**src/rtl/conv_seq_pkg.sv**
```systemverilog
// Shared types and constants for the convolution-input sequencer.
//   seq_state_e  : sequencer FSM states
//   TUSER_*      : bit offsets of the fields inside m_axis_tuser
//   tuser_width  : total tuser width for a given kernel-index width
package conv_seq_pkg;

    typedef enum logic [1:0] {
        IDLE = 2'd0,
        RUN  = 2'd1,
        DONE = 2'd2
    } seq_state_e;

    localparam int TUSER_IS_FIRST    = 0;
    localparam int TUSER_IS_CIN_LAST = 1;
    localparam int TUSER_KW_IDX      = 2;

    function automatic int tuser_width(input int kw_w);
        return kw_w + TUSER_KW_IDX;
    endfunction

endpackage

```
**src/rtl/conv_loop_counter.sv**
```systemverilog
// One level of the kw -> cin -> cols loop nest.
//   clear : synchronous return to 0 (wins over en)
//   en    : advance by one; wraps to 0 when count == max
//   max   : terminal value (loop bound minus one)
//   count : current index
//   last  : count is at its terminal value (carry into the next level when en)
module conv_loop_counter #(
    parameter int W = 8
) (
    input  logic         aclk,
    input  logic         aresetn,
    input  logic         clear,
    input  logic         en,
    input  logic [W-1:0] max,
    output logic [W-1:0] count,
    output logic         last
);

    logic [W-1:0] count_q, count_d;

    assign last  = (count_q == max);
    assign count = count_q;

    always_comb begin
        count_d = count_q;
        if (clear) begin
            count_d = '0;
        end else if (en) begin
            count_d = last ? '0 : count_q + W'(1);
        end
    end

    always_ff @(posedge aclk or negedge aresetn) begin
        if (!aresetn) begin
            count_q <= '0;
        end else begin
            count_q <= count_d;
        end
    end

endmodule

```
**src/rtl/axis_conv_sequencer.sv**
```systemverilog
// Front end of the convolution engine: takes one tile configuration, joins the
// pixel and weight AXI-Streams beat for beat and tags each beat with tlast and
// tuser = {kw_idx, is_cin_last, is_first} from the kw -> cin -> cols loop nest.
//
//   state | meaning
//   ------+---------------------------------------------------------------
//   IDLE  | cfg_ready high, waiting for a tile configuration
//   RUN   | joining streams; counters advance on every fired beat
//   DONE  | one-cycle done pulse, then back to IDLE
//
// Ports:
//   aclk, aresetn            clock, async active-low reset
//   cfg_valid/ready/kw/cin/cols   tile configuration handshake
//   s_pix_*, s_wgt_*         upstream pixel and weight streams
//   m_axis_*                 joined stream to the engine
//   done, busy               tile-complete pulse, RUN indicator
module axis_conv_sequencer
    import conv_seq_pkg::*;
#(
    parameter int COPIES     = 2,
    parameter int UNITS      = 4,
    parameter int GROUPS     = 1,
    parameter int MEMBERS    = 8,
    parameter int WORD_WIDTH = 8,
    parameter int KW_MAX     = 15,
    parameter int CIN_W      = 16,
    parameter int COLS_W     = 16,
    localparam int KW_W      = $clog2(KW_MAX + 1),
    localparam int PIX_W     = COPIES * UNITS * WORD_WIDTH,
    localparam int WGT_W     = COPIES * GROUPS * MEMBERS * WORD_WIDTH,
    localparam int TU_W      = tuser_width(KW_W)
) (
    input  logic              aclk,
    input  logic              aresetn,
    input  logic              cfg_valid,
    output logic              cfg_ready,
    input  logic [KW_W-1:0]   cfg_kw,
    input  logic [CIN_W-1:0]  cfg_cin,
    input  logic [COLS_W-1:0] cfg_cols,
    input  logic              s_pix_tvalid,
    output logic              s_pix_tready,
    input  logic [PIX_W-1:0]  s_pix_tdata,
    input  logic              s_wgt_tvalid,
    output logic              s_wgt_tready,
    input  logic [WGT_W-1:0]  s_wgt_tdata,
    output logic              m_axis_tvalid,
    input  logic              m_axis_tready,
    output logic [PIX_W-1:0]  m_axis_tdata_pixels,
    output logic [WGT_W-1:0]  m_axis_tdata_weights,
    output logic              m_axis_tlast,
    output logic [TU_W-1:0]   m_axis_tuser,
    output logic              done,
    output logic              busy
);

    seq_state_e state_q, state_d;

    // Bounds are stored minus one so the counters compare against them directly.
    logic [KW_W-1:0]   kw_max_q;
    logic [CIN_W-1:0]  cin_max_q;
    logic [COLS_W-1:0] cols_max_q;

    logic [KW_W-1:0]   k_cnt;
    logic [CIN_W-1:0]  c_cnt;
    logic [COLS_W-1:0] col_cnt;
    logic              k_last, c_last, col_last;

    logic run, cfg_fire, cfg_zero, fire;

    assign run       = (state_q == RUN);
    assign cfg_ready = (state_q == IDLE);
    assign cfg_fire  = cfg_valid & cfg_ready;
    assign cfg_zero  = (cfg_kw == '0) | (cfg_cin == '0) | (cfg_cols == '0);

    // Each ready depends only on the other stream's valid, so neither source
    // can be consumed without its partner and no valid waits on a ready.
    assign m_axis_tvalid = run & s_pix_tvalid & s_wgt_tvalid;
    assign s_pix_tready  = run & m_axis_tready & s_wgt_tvalid;
    assign s_wgt_tready  = run & m_axis_tready & s_pix_tvalid;
    assign fire          = m_axis_tvalid & m_axis_tready;

    assign m_axis_tdata_pixels  = s_pix_tdata;
    assign m_axis_tdata_weights = s_wgt_tdata;
    assign m_axis_tlast         = k_last & c_last;

    always_comb begin
        m_axis_tuser                                 = '0;
        m_axis_tuser[TUSER_IS_FIRST]                 = (k_cnt == '0) & (c_cnt == '0);
        m_axis_tuser[TUSER_IS_CIN_LAST]              = c_last;
        m_axis_tuser[TUSER_KW_IDX +: KW_W]           = k_cnt;
    end

    assign done = (state_q == DONE);
    assign busy = run;

    always_comb begin
        state_d = state_q;
        unique case (state_q)
            IDLE: begin
                if (cfg_fire) begin
                    state_d = cfg_zero ? DONE : RUN;
                end
            end
            RUN: begin
                if (fire & k_last & c_last & col_last) begin
                    state_d = DONE;
                end
            end
            DONE:    state_d = IDLE;
            default: state_d = IDLE;
        endcase
    end

    always_ff @(posedge aclk or negedge aresetn) begin
        if (!aresetn) begin
            state_q <= IDLE;
        end else begin
            state_q <= state_d;
        end
    end

    always_ff @(posedge aclk or negedge aresetn) begin
        if (!aresetn) begin
            kw_max_q   <= '0;
            cin_max_q  <= '0;
            cols_max_q <= '0;
        end else if (cfg_fire) begin
            kw_max_q   <= cfg_kw - KW_W'(1);
            cin_max_q  <= cfg_cin - CIN_W'(1);
            cols_max_q <= cfg_cols - COLS_W'(1);
        end
    end

    conv_loop_counter #(.W(KW_W)) u_k_cnt (
        .aclk    (aclk),
        .aresetn (aresetn),
        .clear   (cfg_fire),
        .en      (fire),
        .max     (kw_max_q),
        .count   (k_cnt),
        .last    (k_last)
    );

    conv_loop_counter #(.W(CIN_W)) u_c_cnt (
        .aclk    (aclk),
        .aresetn (aresetn),
        .clear   (cfg_fire),
        .en      (fire & k_last),
        .max     (cin_max_q),
        .count   (c_cnt),
        .last    (c_last)
    );

    conv_loop_counter #(.W(COLS_W)) u_col_cnt (
        .aclk    (aclk),
        .aresetn (aresetn),
        .clear   (cfg_fire),
        .en      (fire & k_last & c_last),
        .max     (cols_max_q),
        .count   (col_cnt),
        .last    (col_last)
    );

endmodule

```
**config.mk**
```make
export PLATFORM = asap7
export DESIGN_NAME = axis_conv_sequencer
export DESIGN_NICKNAME = d
export VERILOG_FILES = /design/src/rtl/conv_seq_pkg.sv /design/src/rtl/conv_loop_counter.sv /design/src/rtl/axis_conv_sequencer.sv
export SDC_FILE = /design/constraint.sdc
export NUM_CORES = 1
export LEC_CHECK = 0
export BUFFER_PORTS_ARGS = -buffer_cell BUFx4_ASAP7_75t_R
export CORE_ASPECT_RATIO = 0.7
export CORE_MARGIN = 1
export CORE_UTILIZATION = 45
export CORNER = TC
export DETAILED_ROUTE_END_ITERATION = 8
export MAX_ROUTING_LAYER = M5
export PLACE_DENSITY = 0.84
export SLEW_MARGIN = 20
export SYNTH_ARGS = -nofsm -noshare
export SYNTH_HDL_FRONTEND = slang
export SYNTH_SLANG_ARGS = --single-unit
export TNS_END_PERCENT = 10
```
**constraint.sdc**
```tcl
# times in ps, capacitances in fF
create_clock -name aclk -period 935 [get_ports aclk]
set_input_delay 46.75 -clock aclk [delete_from_list [all_inputs] [get_ports aclk]]
set_output_delay 46.75 -clock aclk [all_outputs]
set_load 2 [all_outputs]
```
After elaboration in Yosys (flattened, before gate mapping) --
Index checks and enable logic that the tools add are counted.
Operators by class: add/sub/neg operators 6, eq/ne operators 7, mux-type cells 13, bitwise operators 14, reduce and logical (&&, ||, !) cells 10
Operators by type and width (count):
- $mux W16 | 6
- $logic_not A16 Y1 | 3
- $add A16 B1 Y16 const B | 2
- $eq A16 B16 Y1 | 2
- $sub A16 B1 Y16 const B | 2
- $and A1 B1 Y1 | 12
- $mux W4 | 3
- $logic_not A4 Y1 | 2
- $mux W2 | 3
- $reduce_bool A2 Y1 | 3
- $add A4 B1 Y4 const B | 1
- $eq A4 B4 Y1 | 1
- $ne A2 B1 Y1 const B | 2
- $pmux W2 S2 | 1
- $sub A4 B1 Y4 const B | 1
- $eq A2 B1 Y1 const B | 1
- $eq A2 B2 Y1 const B | 1
- $logic_not A2 Y1 | 1
- $or A1 B1 Y1 | 2
- $reduce_and A2 Y1 | 1
Storage, ports and cells: register bits after elaboration 74, input port bits 234, output and inout bits 205, logic and storage cells 57

Depth between registers and ports, before layout --
Gate-level depths: netlist of run 1.
depth in word-level cells 9, depth in mapped cells 9, depth with buffers taken out 6

Cells and area by module --
A second synthesis of run 1 with hierarchy kept.
Second synthesis, totals: cells, all modules 697, area total of the unflattened synthesis 85.147 µm²
Modules (own cells, without submodules):
- axis_conv_sequencer | times used 1, cells each 441, area an instance 48.464 µm², sequential area each 14.405 µm²
- conv_loop_counter (u_c_cnt ...) | times used 2, cells each 111, area an instance 16.198 µm², sequential area each 6.065 µm²
- conv_loop_counter (u_k_cnt) | times used 1, cells each 34, area an instance 4.287 µm², sequential area each 1.516 µm²

Worst setup path before layout of run 1 --
Ideal clock, no wire load.
path kind register to register, start point register u_c_cnt.count_q[3], in the netlist u_c_cnt.count[3], end point register u_c_cnt.count_q[14], in the netlist u_c_cnt.count[14], library setup time 18.8 ps, arrival time 333.6 ps, data required time 916.2 ps, path slack 582.7 ps, stages on the path, launching flop included 8, path buffers 1, clock period less this slack 352.3 ps, cell sequence DFFASRHQNx1 > OR5x1 > OR5x1 > OA21x2 > BUFx2 > OR5x1 > XOR2x2 > AND2x2
On the way: longest elaborated chain between the ends 4, elaborated cells between the ends (all ways) 5, those cells by class 1 x add/sub; 1 x eq/ne; 3 x mux
RTL lines:
- start, declared | line conv_loop_counter.sv:19 | logic [W-1:0] count_q, count_d;
- start signal, assigned | line conv_loop_counter.sv:37 | count_q <= count_d;
- $add A16 B1 Y16 or $eq A16 B16 Y1 (tied branches) | line conv_loop_counter.sv:29, conv_loop_counter.sv:21
- $mux W16 * | line conv_loop_counter.sv:29 | count_d = last ? '0 : count_q + W'(1);
- $mux W16 * | line conv_loop_counter.sv:28 | end else if (en) begin
- $mux W16 * | line conv_loop_counter.sv:26 | if (clear) begin
Mark *: on every way between the ends. The rest lies on a longest branch, timed or not. The select of a mux whose other input is x is not followed. A chain may end at the register's enable or synchronous reset.

Final worst setup path of run 1 --
start point register u_c_cnt.count_q[6], in the netlist u_c_cnt.count[6], end point output m_axis_tlast
On the way: longest elaborated chain between the ends 2
RTL lines:
- $eq A16 B16 Y1 | line conv_loop_counter.sv:21 | assign last = (count_q == max);
- $and A1 B1 Y1 | line axis_conv_sequencer.sv:84 | assign m_axis_tlast = k_last & c_last;
- end, declared | line axis_conv_sequencer.sv:50 | output logic m_axis_tlast,
Every way passes these cells.

==> results.json, run 1 <==
{
  "fp.dieH_um": 13.4,
  "drc": 0,
  "cts_max_level": 3,
  "crit_path_end_kind": "output pin",
  "wirelength_mm": 1.81,
  "status": "complete, no violations",
  "fin_nets": 821,
  "yosys_warnings": 1,
  "p_leak_uw": 0.0580,
  "slowest_stage": "DFFASRHQNx1",
  "drive_above_1_share_pct": 35.8,
  "setup_viol": 0,
  "dp_hpwl_mm": 1.38,
  "clk_latency_ps": 67,
  "fin_crit_ps": 462,
  "fmax_mhz": 2160,
  "vias": 5505,
  "fin_worst_skew_ps": 5.79,
  "drtAntennaViolNets": 0,
  "worst_r2r_path_depth": 4,
  "cp_max_fo": 11,
  "grt_pass1_vias": 4770,
  "most-common-layout-cells": "DFFASRHQNx1 (74), TIEHIx1 (74), BUFx4 (63), XOR2x2 (44), AND3x1 (36)",
  "tritoncts": "done",
  "hold_path.class": "input pin to async pin",
  "wl_per_cell_um": 2.68,
  "tightest_slew_ps": 215,
  "grt-ovfl-total": 0,
  "grt_setup_unrepaired": "false",
  "hold_buffers": 0,
  "fin_ws_ps": 473,
  "cp.arrival_ps": 416,
  "timing.critical_path.cells": "XOR2x2 > OR4x1 > OR5x1 > NOR2x1 > AND2x2 > BUFx4",
  "finalCritPeriodShare_pct": 49.5,
  "r2r_start": "state_q[0]$_DFFE_PN0P_",
  "drtIter0Drc": 96,
  "diodes": 0,
  "post-place-ws_ps": 536,
  "grt_usage_pct": 11.2,
  "path_class": "register to output pin",
  "syn_area_um2": 84.0,
  "rows": 42,
  "maxSlewViolCount": 0,
  "place_congestion": 0.602,
  "clock_path_buffers": 2,
  "start_util_pct": 45.6,
  "path_delay_family": "simple AND/OR/NAND/NOR gates",
  "die_w_um": 18.3,
  "ys_seq_area_share_pct": 33.4,
  "final_area_um2": 81.9,
  "cts-root-buf": "BUFx4",
  "coreArea_um2": 184,
  "area_growth_pct": -2.50,
  "drt_first_pass_iters": 4,
  "cp_num_buf_inv": 1,
  "required_ps": 888,
  "io_pins": 439,
  "yosys_register_bits": 74,
  "r2r_slack_ps": 528,
  "tns_ps": 0,
  "endpoint": "m_axis_tlast",
  "cts.sinks": 74,
  "cts.clk_slew.worst_paths_ps": 26,
  "regToRegEndpoint": "u_col_cnt.count[9]$_DFFE_PN0P_",
  "placed_area_um2": 79.7,
  "worstSetupStartpoint": "u_c_cnt.count[6]$_DFFE_PN0P_",
  "vias_per_cell": 8.14,
  "relSlewSlack_pct": 32.9,
  "syn_area_per_cell_um2": 0.127,
  "syn_inst": 659,
  "whs_ps": 3.90,
  "grt_pass1_wl_mm": 2.66,
  "hold_viol_final": 0,
  "max_stage_delay_ps": 84,
  "dieArea_um2": 246,
  "post_cts_resized": 0,
  "cts_made_buffers": 9,
  "power.density_mw_per_mm2": 5080,
  "ir_drop_uv": 2080,
  "cp.depth": 6,
  "ys_types": 28,
  "postCtsSetupRepairBufs": 0,
  "worstSetupStartpointType": "register",
  "grt_max_degree": 75,
  "io_buffer_count": 54,
  "maxCapViolations": 0
}
power by group:
part,switching (uW),internal [uW]
clock network,38.1,24.8
registers,46.9,131
logic,66.7,108
through the flow:
| step | total power (uW) | util, % | instances |
|---|---|---|---|
| 3_5_place_dp | 352 | 43.2 | 658 |
| 6_report | 416 | 44.4 | 676 |
| 3_3_place_gp | 349 | 43.2 | 658 |
| 5_1_grt | 429 | 44.4 | 676 |
| 2_1_floorplan | 342 | - | 732 |
| 4_1_cts | 414 | 44.3 | 674 |
worst register-to-register path, stage delays in order, from the launching register on:
cell	delay, ps
DFFASRHQNx1	92
NAND3x1	113
BUFx3	98
OA21x2	57
OA211x2	30
Yosys cell counts:
library cell / count / area share [%]
AND3x1: 36 / 3.8
AND5x1: 4 / 0.56
OA211x2: 10 / 1.4
OA22x2: 1 / 0.17
OA21x2: 31 / 3.8
NAND2x1: 30 / 3.1
BUFx2: 213 / 18
XOR2x2: 44 / 8.4
NOR3x1: 1 / 0.19
OAI21x1: 20 / 2.8
TIEHIx1: 1 / 0.052
DFFASRHQNx1: 74 / 33
AOI211x1: 2 / 0.42
OR4x1: 27 / 3.3
NOR2x1: 9 / 0.94
OR3x1: 21 / 2.2
AOI21x1: 22 / 3.1
AND2x2: 20 / 2.1
OA31x2: 2 / 0.52
NAND3x1: 1 / 0.19
AO21x1: 12 / 1.3
OR5x1: 14 / 1.9
AOI22x1: 1 / 0.17
INVx1: 17 / 0.89
OR2x2: 10 / 1.0
AND4x1: 13 / 1.6
AO221x1: 2 / 0.35
XNOR2x2: 21 / 4.0
layer usage:
metal	vias to the layer above	GRT usage (%)	routed length, um
M1	1847	-	-
M4	395	7.15	372
M2	2795	22.1	712
M5	0	1.74	101
M6	0	-	0
M3	468	12.0	628
M7	-	-	0
sequential cells by signal, indices dropped and copies added, names as in the netlist:
register	flops
u_k_cnt.count	4
u_c_cnt.count	16
cin_max_q	16
kw_max_q	4
cols_max_q	16
u_col_cnt.count	16
state_q	2
worst min path at each step:
stage               slack [ps]                          to  cells after the start
global route                 4     kw_max_q[1]$_DFFE_PN0P_                      1
global placement            60  cols_max_q[12]$_DFFE_PN0P_                      1
detailed placement          61  cols_max_q[12]$_DFFE_PN0P_                      1
floorplan                   26    cin_max_q[0]$_DFFE_PN0P_                      0
CTS                         13    cin_max_q[0]$_DFFE_PN0P_                      3
finish                       4     kw_max_q[1]$_DFFE_PN0P_                      1
layout make-up:
cell class / instances / area, um^2
tie cells: 74 / 3.24
inverters: 17 / 0.744
repair buffers: 57 / 5.89
clock inverters: 6 / 0.802
multi-input cells: 354 / 39.6
fillers: 894 / 102
clock buffers: 10 / 1.09
well taps: 84 / 2.45
flip-flops and latches: 74 / 28.1
kinds of logic (layout without fill, tap and decap cells):
kind of cell	after synthesis	count (layout)	synth area share, %
buffers and inverters	230	90	19.4
AND/OR/NAND/NOR	186	186	20.9
AO/OA/AOI/OAI	103	103	13.9
flip-flops	74	74	33.4
XOR/XNOR	65	65	12.4
other	1	74	0.0521
Power figures use the tool's default switching activity.
==> run 2: changes to the inputs <==
- ABC_AREA: not set -> 1
- CORE_UTILIZATION: 45 -> 43
- PLACE_DENSITY: 0.84 -> 0.8
- clock period: 935 -> 370 ps (I/O delays scaled with it)
==> run 2 against run 1 <==
  * Critical path depth up 1
  * Combinational power rose to 3.0 times the previous value
  * Synthesized area up 18%
  * Register-to-register slack worse by 480 ps
  * Clock skew down 0.54 ps
  * Via count up 13%
  * Synthesized cell count up 25%
  * Clock power up 130%
  * Total power rose to 2.6 times the previous value
==> results.json, run 2 <==
{
  "drtIter0Drc": 111,
  "wirelength_mm": 2.02,
  "grt_pass1_wl_mm": 3.02,
  "crit_path_end_kind": "output pin",
  "drtAntennaViolNets": 0,
  "postCtsSetupRepairBufs": 0,
  "wl_m3_um": 693,
  "rows": 46,
  "seq_power_share_pct": 38.0,
  "fin_nets": 1043,
  "cts-root-buf": "BUFx4",
  "num-fill-cells": 1042,
  "die_w_um": 20.2,
  "pwr-share-clk_pct": 13.1,
  "path_class": "register to output pin",
  "dp_hpwl_mm": 1.53,
  "dieArea_um2": 297,
  "coreArea_um2": 225,
  "wl_per_cell_um": 2.23,
  "synth_adder_area_share_pct": 0,
  "ys_types": 30,
  "syn_area_per_cell_um2": 0.121,
  "diodes": 0,
  "hold_path.class": "input pin to register",
  "tightest_slew_ps": 141,
  "most-common-layout-cells": "NOR2x1 (108), DFFASRHQNx1 (74), TIEHIx1 (74), NAND2x1 (70), INVx1 (65)",
  "synthTopCellsByCount": "BUFx2 (201), NOR2x1 (108), DFFASRHQNx1 (74), NAND2x1 (70), INVx1 (65)",
  "fmax_mhz": 2930,
  "synth_area_leaders": "DFFASRHQNx1 (28%), BUFx2 (15%), NOR2x1 (9.5%)",
  "final_common_cell": "NOR2x1",
  "max_stage_delay_ps": 94,
  "holdPathEnd": "cols_max_q[13]$_DFFE_PN0P_",
  "synth_compound_area_share_pct": 13.2,
  "timing.critical_path.cells": "XOR2x1 > NOR2x1 > NAND2x1 > NOR2x1 > NAND3x1 > INVx1 > BUFx4",
  "fin_crit_ps": 342,
  "synthXorXnorAreaFrac_pct": 14.6,
  "status": "complete, no violations",
  "drt_first_pass_iters": 4,
  "cts.clk_slew.worst_paths_ps": 25,
  "ir_drop_uv": 3710,
  "p_leak_uw": 0.0729,
  "grt-ovfl-total": 0,
  "synth_ff_type": "DFFASRHQNx1",
  "worst_r2r_path_depth": 8,
  "clock_path_buffers": 2,
  "syn_inst": 821,
  "hp-start": "cfg_cols[13]",
  "vias_per_cell": 6.89,
  "r2r_start": "state_q[0]$_DFFE_PN0P_",
  "cp_max_fo": 6,
  "yosysMostFrequentCell": "BUFx2",
  "drive_above_1_share_pct": 31.4,
  "cts_max_level": 3,
  "ys_seq_area_share_pct": 28.2,
  "path_delay_family": "flip-flops",
  "worstSetupStartpointType": "register",
  "grt_max_degree": 75,
  "fin_worst_skew_ps": 5.24,
  "drt-m2-wl_um": 811,
  "tns_ps": 0,
  "stdcell_count": 905,
  "r2r_slack_ps": 52,
  "grt_setup_unrepaired": "false",
  "synthSimpleGateAreaFrac_pct": 24.6,
  "post_cts_resized": 0,
  "path_common_cell": "NOR2x1",
  "yosys_register_bits": 74,
  "p_int_uw": 661,
  "power_uw": 1090,
  "multi_input_comb_area_um2": 52.0,
  "start_util_pct": 44.2,
  "cp.arrival_ps": 323,
  "io_pins": 439,
  "tritoncts": "done",
  "synth_comb_area_leader": "simple AND/OR/NAND/NOR gates",
  "maxCapViolations": 0,
  "synthArstFlopShare_pct": 100,
  "whs_path_depth": 4,
  "place_congestion": 0.603,
  "yosysTopAreaCell": "DFFASRHQNx1",
  "cts_made_buffers": 9,
  "wl_m4_um": 396,
  "vias": 6236,
  "grt_usage_pct": 10.8,
  "switching_share_pct": 39.4,
  "power.density_mw_per_mm2": 10800,
  "regToRegEndpoint": "u_c_cnt.count[6]$_DFFE_PN0P_",
  "finalCritPeriodShare_pct": 92.3,
  "cts.sinks": 74,
  "dpl.cell_count": 836,
  "fp.dieH_um": 14.7,
  "seqCellArea_um2": 28.1,
  "required_ps": 352,
  "yosys_warnings": 1,
  "relSlewSlack_pct": 55.8,
  "area_growth_pct": 1.97,
  "hold_buffers": 49,
  "power_switching_uw": 429,
  "synth_top_cell_area_share_pct": 28.2,
  "pwr-share-comb_pct": 48.8,
  "cp_num_buf_inv": 2,
  "clk_latency_ps": 67,
  "drc": 0,
  "syn_area_um2": 99.3,
  "setup_viol": 0,
  "io_buffer_count": 54,
  "slowest_stage": "DFFASRHQNx1",
  "maxSlewViolCount": 0,
  "hold_viol_final": 0,
  "grt_pass1_vias": 5486
}
==> run 2: cell count changes after synthesis, moves of 22 or more <==
cell	before	now
OR4x1	27	1
INVx1	17	65
AO21x1	12	34
OAI21x1	20	55
AND3x1	36	12
NOR2x1	9	108
OA21x2	31	6
NAND2x1	30	70
==> run 2: logic make-up (layout without fill, tap and decap cells) <==
| kind of cell | count (synthesis) | in the layout |
|---|---|---|
| AND/OR/NAND/NOR | 255 | 255 |
| other | 1 | 74 |
| buffers and inverters | 282 | 201 |
| XOR/XNOR | 89 | 89 |
| AO/OA/AOI/OAI | 120 | 120 |
| flip-flops | 74 | 74 |
==> run 2: routing by layer <==
| layer | vias up | global-route usage [%] | part of all wire (%) |
|---|---|---|---|
| M1 | 2235 | - | - |
| M2 | 3174 | 20.0 | 40 |
| M3 | 403 | 11.9 | 34 |
| M4 | 424 | 7.76 | 20 |
| M5 | 0 | 1.83 | 5.8 |
| M6 | 0 | - | 0 |
| M7 | - | - | 0 |
==> run 2: worst max path at each step <==
stage | depth (start not counted) | to | start | slack [ps]
after floorplan | 8 | u_col_cnt.count[12]$_DFFE_PN0P_ | u_col_cnt.count[0]$_DFFE_PN0P_ | 76
after global routing | 7 | m_axis_tlast | u_c_cnt.count[12]$_DFFE_PN0P_ | 10
final | 7 | m_axis_tlast | u_c_cnt.count[12]$_DFFE_PN0P_ | 28
after detailed placement | 7 | u_c_cnt.count[8]$_DFFE_PN0P_ | state_q[1]$_DFFE_PN0P_ | 55
after global placement | 7 | u_c_cnt.count[8]$_DFFE_PN0P_ | state_q[1]$_DFFE_PN0P_ | 58
after CTS | 7 | m_axis_tlast | u_c_cnt.count[12]$_DFFE_PN0P_ | 23
==> run 2: power by group through the flow <==
stage	Clock, uW	Combinational (uW)	Sequential, uW
4_1_cts	146	531	414
3_5_place_dp	0	509	420
5_1_grt	154	559	421
3_3_place_gp	0	503	419
2_1_floorplan	0	513	393
6_report	143	532	415
==> run 2: tightest hold or removal path: cells and delay by family <==
kind | cells | cell delay, ps
xor+xnor | 1 | 23
buf+inv | 2 | 37
compound gates | 1 | 8
==> run 2: cell type report <==
cell class                 count  area share [%]
timing repair buffer         120            10.8
inverter                      66            2.86
sequential                    74            27.7
tie                           74            3.20
clock inverter                 6           0.518
multi-input combinational    464            51.3
clock buffer                   9           0.907
tap                           92            2.65
==> run 2: per-stage QoR <==
step	worst slack [ps]	hold slack (ps)	instance area, um^2	util, %
CTS	22.9	0.736	101	44.8
global route	10.1	0.452	101	45.1
floorplan	76.2	-2.66	103	-
finish	28.4	4.25	101	45.1
detailed placement	54.7	37.0	95.6	42.5
global placement	58.0	37.0	95.6	42.5
==> run 3: changes to the inputs <==
==> constraint.sdc (replaced) <==
# times in ps, capacitances in fF
create_clock -name aclk -period 370 [get_ports aclk]
set_input_delay 55.5 -clock aclk [delete_from_list [all_inputs] [get_ports aclk]]
set_output_delay 55.5 -clock aclk [all_outputs]
set_load 2 [all_outputs]
==> run 3 against run 2 <==
  * Utilization decreased by 0.084 points
  * Register-to-register slack worse by 16 ps
  * Final cell count is 0.88% lower
  * Worst hold slack improved by 5.0 ps
  * Sequential share of layout area increased by 0.052 points
  * Via count rose by 0.42%
  * Routed wire length rose by 4.0%
  * Count of clock-buffer cells in the layout is the same
  * Clock power about the same
  * Critical path depth is the same
  * Cell area shrank 0.19%
  * Die area unchanged
  * Critical path type unchanged
==> results.json, run 3 (synthesis results as in run 2) <==
{
  "fin_nets": 1035,
  "cp.arrival_ps": 304,
  "endpoint": "m_axis_tuser[1]",
  "area_growth_pct": 1.78,
  "crit_path_end_kind": "output pin",
  "hold_viol_final": 0,
  "grt-ovfl-total": 0,
  "whs_ps": 9.23,
  "fin_crit_ps": 359,
  "r2r_start": "state_q[1]$_DFFE_PN0P_",
  "vias": 6262,
  "wl_m4_um": 408,
  "tns_ps": 0,
  "diodes": 0,
  "switching_share_pct": 38.9,
  "highest_layer": "M5",
  "pwr-share-clk_pct": 12.6,
  "cts.clk_slew.worst_paths_ps": 28,
  "fin_worst_skew_ps": 5.44,
  "p_int_uw": 697,
  "cts_max_level": 3,
  "wl_per_cell_um": 2.34,
  "path_delay_family": "flip-flops",
  "r2r_slack_ps": 36,
  "ir_drop_uv": 3750,
  "start_util_pct": 44.2,
  "seq_power_share_pct": 34.3,
  "max_stage_delay_ps": 75,
  "maxCapViolations": 0,
  "tightest_slew_ps": 223,
  "cp_num_buf_inv": 2,
  "cp.depth": 7,
  "power_switching_uw": 444,
  "drive_above_1_share_pct": 30.7,
  "dp_hpwl_mm": 1.56,
  "tritoncts": "done",
  "clock_path_buffers": 2,
  "timing.critical_path.cells": "BUFx3 > XNOR2x2 > NAND2x1 > NOR2x1 > NAND2x1 > NOR2x2 > BUFx4",
  "setup_viol": 0,
  "die_w_um": 20.2,
  "drtAntennaViolNets": 0,
  "worst_r2r_path_depth": 7,
  "hold_path.class": "input pin to register",
  "io_pins": 439,
  "cp_max_fo": 4,
  "cts-root-buf": "BUFx4",
  "fmax_mhz": 2790,
  "worstSetupStartpoint": "u_c_cnt.count[6]$_DFFE_PN0P_",
  "status": "complete, no violations",
  "slowest_stage": "DFFASRHQNx1",
  "fp.dieH_um": 14.7,
  "grt_pass1_vias": 5505,
  "maxSlewViolCount": 0,
  "regToRegEndpoint": "u_c_cnt.count[8]$_DFFE_PN0P_",
  "drt_first_pass_iters": 4,
  "worstSetupStartpointType": "register",
  "finalCritPeriodShare_pct": 97.0,
  "cts.sinks": 74,
  "p_leak_uw": 0.0751,
  "coreArea_um2": 225,
  "fin_ws_ps": 11.0,
  "place_congestion": 0.615,
  "post-place-ws_ps": 47.0,
  "vias_per_cell": 6.98,
  "most-common-layout-cells": "NOR2x1 (108), DFFASRHQNx1 (74), TIEHIx1 (74), NAND2x1 (70), INVx1 (65)",
  "path_class": "register to output pin",
  "grt_setup_unrepaired": "true",
  "wirelength_mm": 2.10,
  "io_buffer_count": 54,
  "power.density_mw_per_mm2": 11300,
  "grt_usage_pct": 11.2,
  "grt_max_degree": 75,
  "drtIter0Drc": 201,
  "wl_m3_um": 722,
  "final_util_pct": 45.0,
  "path_common_cell": "NAND2x1",
  "drc": 0,
  "final_common_cell": "NOR2x1",
  "drt-m2-wl_um": 861,
  "cts_made_buffers": 9,
  "num-fill-cells": 1066,
  "pwr-share-comb_pct": 53.0,
  "clk_latency_ps": 67,
  "required_ps": 315,
  "rows": 46,
  "dieArea_um2": 297,
  "relSlewSlack_pct": 30.2,
  "grt_pass1_wl_mm": 3.07
}
==> run 3: how the worst min path moves through the flow <==
stage,start,to,depth (start not counted)
final,cfg_cin[5],cin_max_q[5]$_DFFE_PN0P_,3
after global routing,cfg_cin[5],cin_max_q[5]$_DFFE_PN0P_,3
after CTS,cfg_cols[0],cols_max_q[0]$_DFFE_PN0P_,2
after detailed placement,cols_max_q[14]$_DFFE_PN0P_,cols_max_q[14]$_DFFE_PN0P_,1
after global placement,cols_max_q[14]$_DFFE_PN0P_,cols_max_q[14]$_DFFE_PN0P_,1
after floorplan,aresetn,cin_max_q[0]$_DFFE_PN0P_,0
==> run 3: power by group through the flow <==
stage,clock network [uW],registers (uW),logic [uW]
final,144,392,605
after detailed placement,0,416,517
after CTS,147,396,557
after floorplan,0,393,513
after global routing,154,396,632
after global placement,0,415,512
==> run 3: final cells by class <==
class	instances	area, um^2	area share [%]
tie	74	3.24	3.20
tap	92	2.68	2.65
inverter	66	2.90	2.87
clock inverter	6	0.525	0.519
sequential	74	28.1	27.7
multi-input combinational	464	52.0	51.4
clock buffer	9	0.919	0.908
timing repair buffer	112	10.8	10.7
==> run 3: what timing repair did <==
action | in CTS | in global routing
pin swaps | 0 | 4
hold endpoints to repair | 2 | 1
hold buffers | 2 | 1
setup endpoints to repair | 1 | 2
gates resized for setup | 0 | 1
setup buffers | 16 | 22
==> run 3: stage by stage <==
stage	total power [uW]	cells	area, um^2
after detailed placement	933	841	96.1
after CTS	1100	874	99.1
after global placement	927	841	96.1
after floorplan	906	894	103
final	1140	897	101
after global routing	1180	897	101
==> run 3: per-layer routing <==
metal,GRT usage (%),up-vias
M1,-,2221
M2,21.6,3214
M3,11.9,406
M4,7.82,421
M5,1.57,0
M6,-,0
M7,-,-
==> run 3: worst reg2reg max path, stage delays in order, from the launching register on <==
cell         delay [ps]
DFFASRHQNx1          85
AND3x1               69
AOI21x1              38
NOR2x1               25
BUFx3                36
NAND2x1              25
AND2x2               28
NOR3x1               10
